**src/rtl/pc_redirect_unit.sv**
```systemverilog
// Fetch PC register with branch/jump redirect, a fixed-length flush window,
// a saturating redirect counter and a sticky misaligned-target flag.
module pc_redirect_unit #(
    parameter logic [63:0] RESET_PC     = 64'h0,
    parameter int unsigned FLUSH_CYCLES = 2
) (
    input  logic        clk,
    input  logic        reset_n,
    input  logic        pc_write_en,
    input  logic        br_valid,
    input  logic [1:0]  br_kind,
    input  logic        br_taken,
    input  logic [63:0] pc_ex,
    input  logic [63:0] imm,
    input  logic [63:0] rs1,
    output logic [63:0] pc,
    output logic [63:0] pc_plus4,
    output logic        flush,
    output logic [15:0] redirect_cnt,
    output logic        misalign_err
);

    typedef enum logic [1:0] {StRun, StF1, StF2, StF3} state_e;

    state_e      state_q, state_d;
    logic [63:0] pc_q, pc_d;
    logic        flush_q, flush_d;
    logic [15:0] cnt_q, cnt_d;
    logic        mis_q, mis_d;

    logic [63:0] sum_pc, sum_rs1, target;
    logic        is_cf, req, aligned, accept;

    always_comb begin
        sum_pc  = pc_ex + imm;
        sum_rs1 = rs1 + imm;
        target  = (br_kind == 2'b11) ? {sum_rs1[63:1], 1'b0} : sum_pc;

        case (br_kind)
            2'b01:   is_cf = br_taken;
            2'b10:   is_cf = 1'b1;
            2'b11:   is_cf = 1'b1;
            default: is_cf = 1'b0;
        endcase

        // Resolutions arriving inside the flush window belong to squashed work.
        req     = br_valid && (state_q == StRun) && is_cf;
        aligned = (target[1:0] == 2'b00);
        accept  = req && aligned;
    end

    always_comb begin
        state_d = state_q;
        case (state_q)
            StRun:   if (accept) state_d = StF1;
            StF1:    state_d = (FLUSH_CYCLES > 1) ? StF2 : StRun;
            StF2:    state_d = (FLUSH_CYCLES > 2) ? StF3 : StRun;
            StF3:    state_d = StRun;
            default: state_d = StRun;
        endcase

        flush_d = (state_d != StRun);

        // Redirect wins over stall.
        if (accept) begin
            pc_d = target;
        end else if (pc_write_en) begin
            pc_d = pc_q + 64'd4;
        end else begin
            pc_d = pc_q;
        end

        cnt_d = (accept && (cnt_q != 16'hFFFF)) ? cnt_q + 16'd1 : cnt_q;
        mis_d = mis_q | (req & ~aligned);
    end

    always_ff @(posedge clk or negedge reset_n) begin
        if (!reset_n) begin
            state_q <= StRun;
            pc_q    <= RESET_PC;
            flush_q <= 1'b0;
            cnt_q   <= 16'd0;
            mis_q   <= 1'b0;
        end else begin
            state_q <= state_d;
            pc_q    <= pc_d;
            flush_q <= flush_d;
            cnt_q   <= cnt_d;
            mis_q   <= mis_d;
        end
    end

    assign pc           = pc_q;
    assign pc_plus4     = pc_q + 64'd4;
    assign flush        = flush_q;
    assign redirect_cnt = cnt_q;
    assign misalign_err = mis_q;

endmodule

```
**config.mk**
```make
export PLATFORM = ihp-sg13g2
export DESIGN_NAME = pc_redirect_unit
export DESIGN_NICKNAME = d
export VERILOG_FILES = /design/src/rtl/pc_redirect_unit.sv
export SDC_FILE = /design/constraint.sdc
export NUM_CORES = 1
export LEC_CHECK = 0
export BUFFER_PORTS_ARGS = -buffer_cell sg13g2_buf_2
export CORE_UTILIZATION = 64
export CTS_BUF_LIST = sg13g2_buf_4
export DETAILED_ROUTE_END_ITERATION = 10
export GPL_ROUTABILITY_DRIVEN = 1
export PLACE_DENSITY_LB_ADDON = 0.12
export SLEW_MARGIN = 20
export SYNTH_ARGS = -nofsm -noshare
export SYNTH_HDL_FRONTEND = slang
export SYNTH_SLANG_ARGS = --single-unit
```
**constraint.sdc**
```tcl
create_clock -name clk -period 6.1 [get_ports clk]
set_input_delay 0.305 -clock clk [delete_from_list [all_inputs] [get_ports clk]]
set_output_delay 0.305 -clock clk [all_outputs]
set_load 0.03 [all_outputs]
```
# Word-level counts from Yosys, hierarchy flattened
# Cells that the tools add are included.
# word_totals
regBits,84
in_bits,199
word_cells,35
# classes
n_addsub,4
n_eq_ne,7
n_mux,6
bitwise_logic,3
n_reduce_logical,10
# ops
op,n
$mux W64,3
$add A64 B64 Y64,2
$add A64 B3 Y64 const B,1
$add A16 B1 Y16 const B,1
$ne A16 B16 Y1 const B,1
$eq A2 B2 Y1 const B,4
$pmux W2 S3,1
$eq A2 B1 Y1 const B,2
$logic_and A1 B1 Y1,4
$logic_not A2 Y1,2
$reduce_bool A2 Y1,2
$reduce_or A2 Y1,2
$mux W2,1
$pmux W1 S2,1
$and A1 B1 Y1,1
$not A1 Y1,1
$or A1 B1 Y1,1

# Longest topological paths before layout
# Gate-level depths: netlist (run 1).
# logic_depth
ltp_word,8
ltp_mapped,23
ltp_nobuf,15

# Worst setup path after synthesis (run 1)
# No wires, ideal clock.
# synth_timing
path_type,reg-to-output
from,reg pc_q[4] (netlist: pc[4])
to,out pc_plus4[63]
arrival_time_ns,2.397
required_ns,5.795
slack_ns,3.398
path_stages_with_launch,22
n_path_buf,8
path_cell_list,dfrbpq_1 > buf_4 > nand3_1 > buf_2 > nor2_2 > and3_2 > buf_4 > nand4_1 > buf_2 > nor2_2 > and2_1 > buf_2 > and2_1 > buf_2 > and2_1 > buf_4 > nand2_1 > nor3_2 > and2_1 > buf_2 > nand3_1 > xnor2_1
# synth_between
elab_chain_cells,1
# synth_lines
item,line_no,source
from (decl),26,"logic [63:0] pc_q, pc_d;"
from (signal assigned),86,pc_q <= pc_d;
$add A64 B3 Y64,94,assign pc_plus4 = pc_q + 64'd4;
to (decl),17,"output logic [63:0] pc_plus4,"
# No other way between the ends.

# Worst setup path in the final report (run 1)
# layout_timing
from,reg pc_q[3] (netlist: pc[3])
to,out pc_plus4[63]
# Same word-level chain as after synthesis.

==> metrics.cfg, run 1 <==
[synthesis]
netlist.top_cell.by_area=dfrbpq_1
yosysSeqAreaShare_pct=15.7
synth_ff_type=dfrbpq_1
synth_xor_area_share_pct=20.2
synthTopCellsByArea=dfrbpq_1 (16%), xnor2_1 (13%), o21ai_1 (7.9%), xor2_1 (7.0%), nand2_1 (6.9%)
syn_area_per_cell_sq_um=11.5
synth.ff_latch_count=82
synth_compound_area_share_pct=19.5
netlist_area_sq_um=25500
yosysWarnings=1
synth_cell_type_count=39
netlist_instances=2230
synthSimpleGateAreaFrac_pct=30.0
synth_comb_area_leader=simple AND/OR/NAND/NOR gates
synth_top_area_share_pct=15.7
synthMuxAreaShare_pct=0.853

[layout]
regArea_sq_um=4020
diodes=0
final_layout_size_suffix_gt1_share_pct=16.2
syn_to_final_growth_pct=4.72
nets=2564
multi_input_comb_area_sq_um=18000
fillers=2154

[drt]
ant_nets=0
dr.first_iter.drc_count=1077
metal2_length_mm=29.8
routed_wl_mm=62.4
vias=15061
first_pass_iters=5
post_drt_wl_per_cell_um=26.3
via_per_inst=6.34
wl_metal4_mm=2.90
metal3_length_mm=29.7
drc=0

[timing]
skew_ps=7.76
finalCritPeriodShare_pct=53.7
final_max_slew_viol_count=0
rsz0062_at_grt=false
tns_ps=0
drv_fanout=1
hold_violations=0
setup_viol=0
clock.fmax_ghz=0.305
period_needed_ps=3280
worst_pin_slew_ps=490
maxSlewHeadroom_pct=80.4

[setup_path]
crit_required_ps=5790
path_class=reg -> out
start_kind=flop
cp_max_fo=7
crit_arrival_ps=2970
end_kind=primary output

[clocking]
htreeDepth=4
clkLatencyLatePin_ps=290
cts_setup_buffers=0
cts_sinks=82
cts_tree=built
cts_resized=0
cts.clk_slew.worst_paths_ps=50
cts_max_path_buffers=2
cts-root-buf=buf_4
ctsHoldBuffers=0
cts_made_buffers=17

[global_routing]
grt_pass1_wl_mm=94.5
first_global_vias=14591
gr-total-overflow=0
grt_max_degree=17
track_usage_pct=14.4
antenna_found_initial=0

[floorplan]
start_util_pct=65.2
core_area_sq_um=39200
dieWidth_um=235
die-area_sq_um=55100
die_y_um=235
taps=0
pin_count=345
rows=52

[status]
status=complete, but fails checks
violations=max-fanout violations

[pwr]
power_mw=2.86
ir_drop_uv=4540
powerDensity_nw_per_um2=107
p_leak_nw=891

[placement]
gp_congestion=0.560
portBuffers=340
dp.final_hpwl_mm=53.5

[min_path]
min_path_type=in -> async

[job]
cap_violations=0

[critical path: stages (launching register included)]
cell      delay (ps)
dfrbpq_1         270
nand3_1          200
nor2_2           180
and3_2           230
nand4_1          300
nor2_2           220
and2_1           160
and2_1           130
and2_1           150
nand2_1           80
nor3_2           150
and2_1           220
nand3_1          140
xnor2_1          110
buf_2            150
[state kept, by name, summed over array words and instances (netlist names)]
name,flops
pc,62
redirect_cnt,16
state_q,2
flush,1
misalign_err,1
[routing by layer]
metal / up-vias / track usage (%) / share of wire, %
Metal1: 7668 / - / -
Metal2: 6896 / 33.8 / 48
Metal3: 492 / 24.5 / 48
Metal5: - / 0 / 0.016
Metal4: 5 / 0.182 / 4.7
[through the flow]
step | instances | hold slack, ps | cell area (sq um) | util [%] | setup WS, ps
CTS | 2377 | 192 | 26700 | 68.3 | 2820
detailed placement | 2346 | 252 | 26400 | 67.5 | 3040
global route | 2377 | 171 | 26700 | 68.3 | 2570
global placement | 2346 | 250 | 26400 | 67.5 | 3150
finish | 2377 | 210 | 26700 | 68.3 | 2820
floorplan | 2233 | 235 | 25600 | - | 3400
[logic make-up after synthesis]
kind of cell              count (synthesis)
and+or+nand+nor                         860
muxes                                    12
xor gates and xnor gates                355
other                                     1
DFF                                      82
buffers and inverters                   424
AOI/OAI and AO/OA                       496
[Yosys cell counts (5+ instances only)]
cell type,instances
a22oi_1,32
and4_1,13
nor2b_1,19
nand2_1,244
nand2b_1,28
or2_1,46
o21ai_1,221
nor2_2,5
nand4_1,34
xnor2_1,232
or4_1,8
a221oi_1,43
a21o_1,48
buf_8,12
nor4_1,16
nand3_1,87
nand3b_1,11
nor4_2,8
and2_1,75
buf_2,76
mux2_1,12
nor2_1,149
xor2_1,123
a21oi_1,147
buf_4,28
buf_1,217
nor3_1,58
or3_1,17
dfrbpq_1,82
and3_1,33
inv_1,88
[report_power, final]
part,switching [mW],internal [mW]
sequential,0.186,0.966
clock,0.131,0.109
combinational,0.899,0.569
[final cells by class]
cell class | instances | area share (%)
multi-input cells | 1723 | 67.4
flip-flops and latches | 82 | 15.0
repair buffers | 447 | 14.4
inverters | 90 | 1.85
clock buffers | 17 | 0.923
clock inverters | 14 | 0.285
tie cells | 4 | 0.109
[layout by cell type (no fill, tap or decap), types with 16 or more instances in the layout]
cell      netlist  routed
nor4_1         16      16
xor2_1        123     123
inv_1          88     102
nand2_1       244     244
xnor2_1       232     232
o21ai_1       221     221
dfrbpq_1       82      82
buf_4          28      17
nand3_1        87      87
nor2_1        149     149
nand4_1        34      34
and3_1         33      33
a22oi_1        32      32
nor2b_1        19      19
buf_1         217     107
or3_1          17      17
a221oi_1       43      43
nand2b_1       28      28
a21o_1         48      48
or2_1          46      46
a21oi_1       147     147
and2_1         75      75
nor3_1         58      58
buf_2          76     340
[final timing paths]
| kind | cells past startpoint | endpoint | start | slack (ps) |
|---|---|---|---|---|
| worst max-delay path | 14 | pc_plus4[63] | pc[3] | 2820 |
| worst min-delay path | 1 | redirect_cnt[3] | reset_n | 210 |
| worst max register to register | 15 | pc[61] | pc[3] | 3260 |
| worst min register to register | 1 | state_q[1] | state_q[1] | 260 |
| max in group asynchronous | 5 | pc[15] | reset_n | 4950 |
| min in group clk | 3 | pc[63] | imm[63] | 240 |
Note: power is estimated with default switching activity, not from simulation.
==> run 2: changes to the inputs <==
CORE_UTILIZATION = 59   (was 64)
clock period = 3.1 ns   (was 6.1 ns; I/O delays follow)
==> metrics.cfg, run 2 (synthesis gave the netlist of run 1 again) <==
[layout]
final_layout_size_suffix_gt1_share_pct=16.4
syn_to_final_growth_pct=5.04
multi_input_comb_area_sq_um=18000
largest_reg_flops=62
diodes=0
layout_commonest_cell=buf_2
regArea_sq_um=4020
nets=2572
final_cell_mix=buf_2 (341), nand2_1 (244), xnor2_1 (232)
fin_util_pct=63.4
fillers=2451
final_cells=2385

[floorplan]
die-area_sq_um=59100
die_y_um=243
dieWidth_um=243
start_util_pct=60.3
taps=0
pin_count=345
rows=54
core_area_sq_um=42300

[timing]
maxSlewHeadroom_pct=82.7
worst_pin_slew_ps=434
clock.fmax_ghz=0.350
skew_ps=9.23
period_needed_ps=2860
hold_violations=0
drv_fanout=1
final_max_slew_viol_count=0
finalCritPeriodShare_pct=92.1
tns_ps=0
whs_ps=69.9
setup_viol=0
rsz0062_at_grt=false

[clocking]
cts_tree=built
clkLatencyLatePin_ps=310
cts.clk_slew.worst_paths_ps=50
cts_made_buffers=17
htreeDepth=4
cts_max_path_buffers=2
cts-root-buf=buf_4
cts_sinks=82
ctsHoldBuffers=0

[global_routing]
grt_util_metal4_pct=0.340
gr-total-overflow=0
top_usage_layer=Metal2
grt_pass1_wl_mm=94.7
grt_use_metal3_pct=21.2
metal2_usage_pct=34.4
first_global_vias=14293
antenna_found_initial=0
grt_max_degree=17
track_usage_pct=13.7

[pwr]
switchingPower_mw=2.43
combPwrFrac_pct=51.1
p_leak_nw=1080
internal-power_mw=3.24
swShare_pct=42.8
pwr-share-clk_pct=8.7
ir_drop_uv=7780
seqPwrFrac_pct=40.2
powerDensity_nw_per_um2=211

[placement]
dp.final_hpwl_mm=53.6
portBuffers=340
gp_congestion=0.571
placed_cells=2351

[setup_path]
r2r_end=pc[59]
cp_max_fo=7
cp_cell_sequence=nand3_1 > nor2_2 > nand2_1 > nor4_2 > and4_2 > and4_1 > and4_1 > and3_2 > nand3_1 > nor2_1 > xor2_1 > buf_2
slowest_stage=and4_2
reg2reg_from=pc[3]
slowest_delay_ps=290
path_class=reg -> out
r2r_setup_slack_ps=550
crit_required_ps=2940
end_kind=primary output
start_kind=flop
rr_worst_depth=14
crit_arrival_ps=2700

[status]
status=complete, but fails checks
violations=max-fanout violations

[drt]
post_drt_wl_per_cell_um=26.4
vias=15082
drc=0
routed_wl_mm=63.1
dr.first_iter.drc_count=1153
ant_nets=0
first_pass_iters=5
via_per_inst=6.32

[job]
cap_violations=0

[min_path]
min_path_type=in -> async

==> run 2: changes by cell type in the layout (fill, tap and decap cells not counted), sizes merged <==
cell | previous run | this run
buf | 464 | 472
==> run 2: worst max-delay path, delay by kind of cell, from the launching register on <==
family | cells | cell delay (ps)
AND/OR/NAND/NOR | 10 | 1860
buffers and inverters | 1 | 140
flip-flops | 1 | 270
XOR/XNOR | 1 | 130
==> run 2: worst max path at each step <==
stage,start,end,slack (ps),cells after the start
after floorplan,pc[4],pc_plus4[63],550,21
after global placement,imm[10],pc[62],210,17
after detailed placement,imm[11],pc[61],190,17
after CTS,pc[3],pc_plus4[59],20,12
after global routing,pc[3],pc_plus4[63],20,15
final,pc[3],pc_plus4[59],240,12
==> run 2: power groups by stage <==
stage               Clock [mW]  Sequential (mW)  Combinational [mW]
CTS                      0.498             2.27                2.89
floorplan                    0             2.36                1.94
global route             0.545             2.32                3.12
detailed placement           0             2.29                2.88
finish                   0.493             2.28                2.89
global placement             0             2.27                2.86
==> run 2: repair_timing <==
action                     in CTS  in global routing
cloned                          0                  0
setup endpoints to repair       1                  3
setup buffers                   2                  1
gates resized for setup         0                  2
pin swaps                       0                  2
==> run 2: cell type report <==
class                      instances  area share [%]
clock buffer                      17           0.920
clock inverter                    14           0.284
inverter                          90            1.84
multi-input combinational       1723            67.2
sequential                        82            15.0
tie                                4           0.108
timing repair buffer             455            14.6
==> run 2: per-layer routing <==
layer | vias up | wire length, um
Metal2 | 6888 | 32000
Metal3 | 521 | 27800
Metal5 | - | 28
Metal4 | 8 | 3250
Metal1 | 7665 | -
==> run 2: stage by stage <==
| step | area, sq um | power [mW] | setup slack, ps |
|---|---|---|---|
| after detailed placement | 26500 | 5.17 | 185 |
| after global placement | 26500 | 5.13 | 209 |
| after CTS | 26800 | 5.67 | 24.1 |
| after floorplan | 25600 | 4.31 | 548 |
| final | 26800 | 5.67 | 245 |
| after global routing | 26800 | 5.98 | 24.1 |
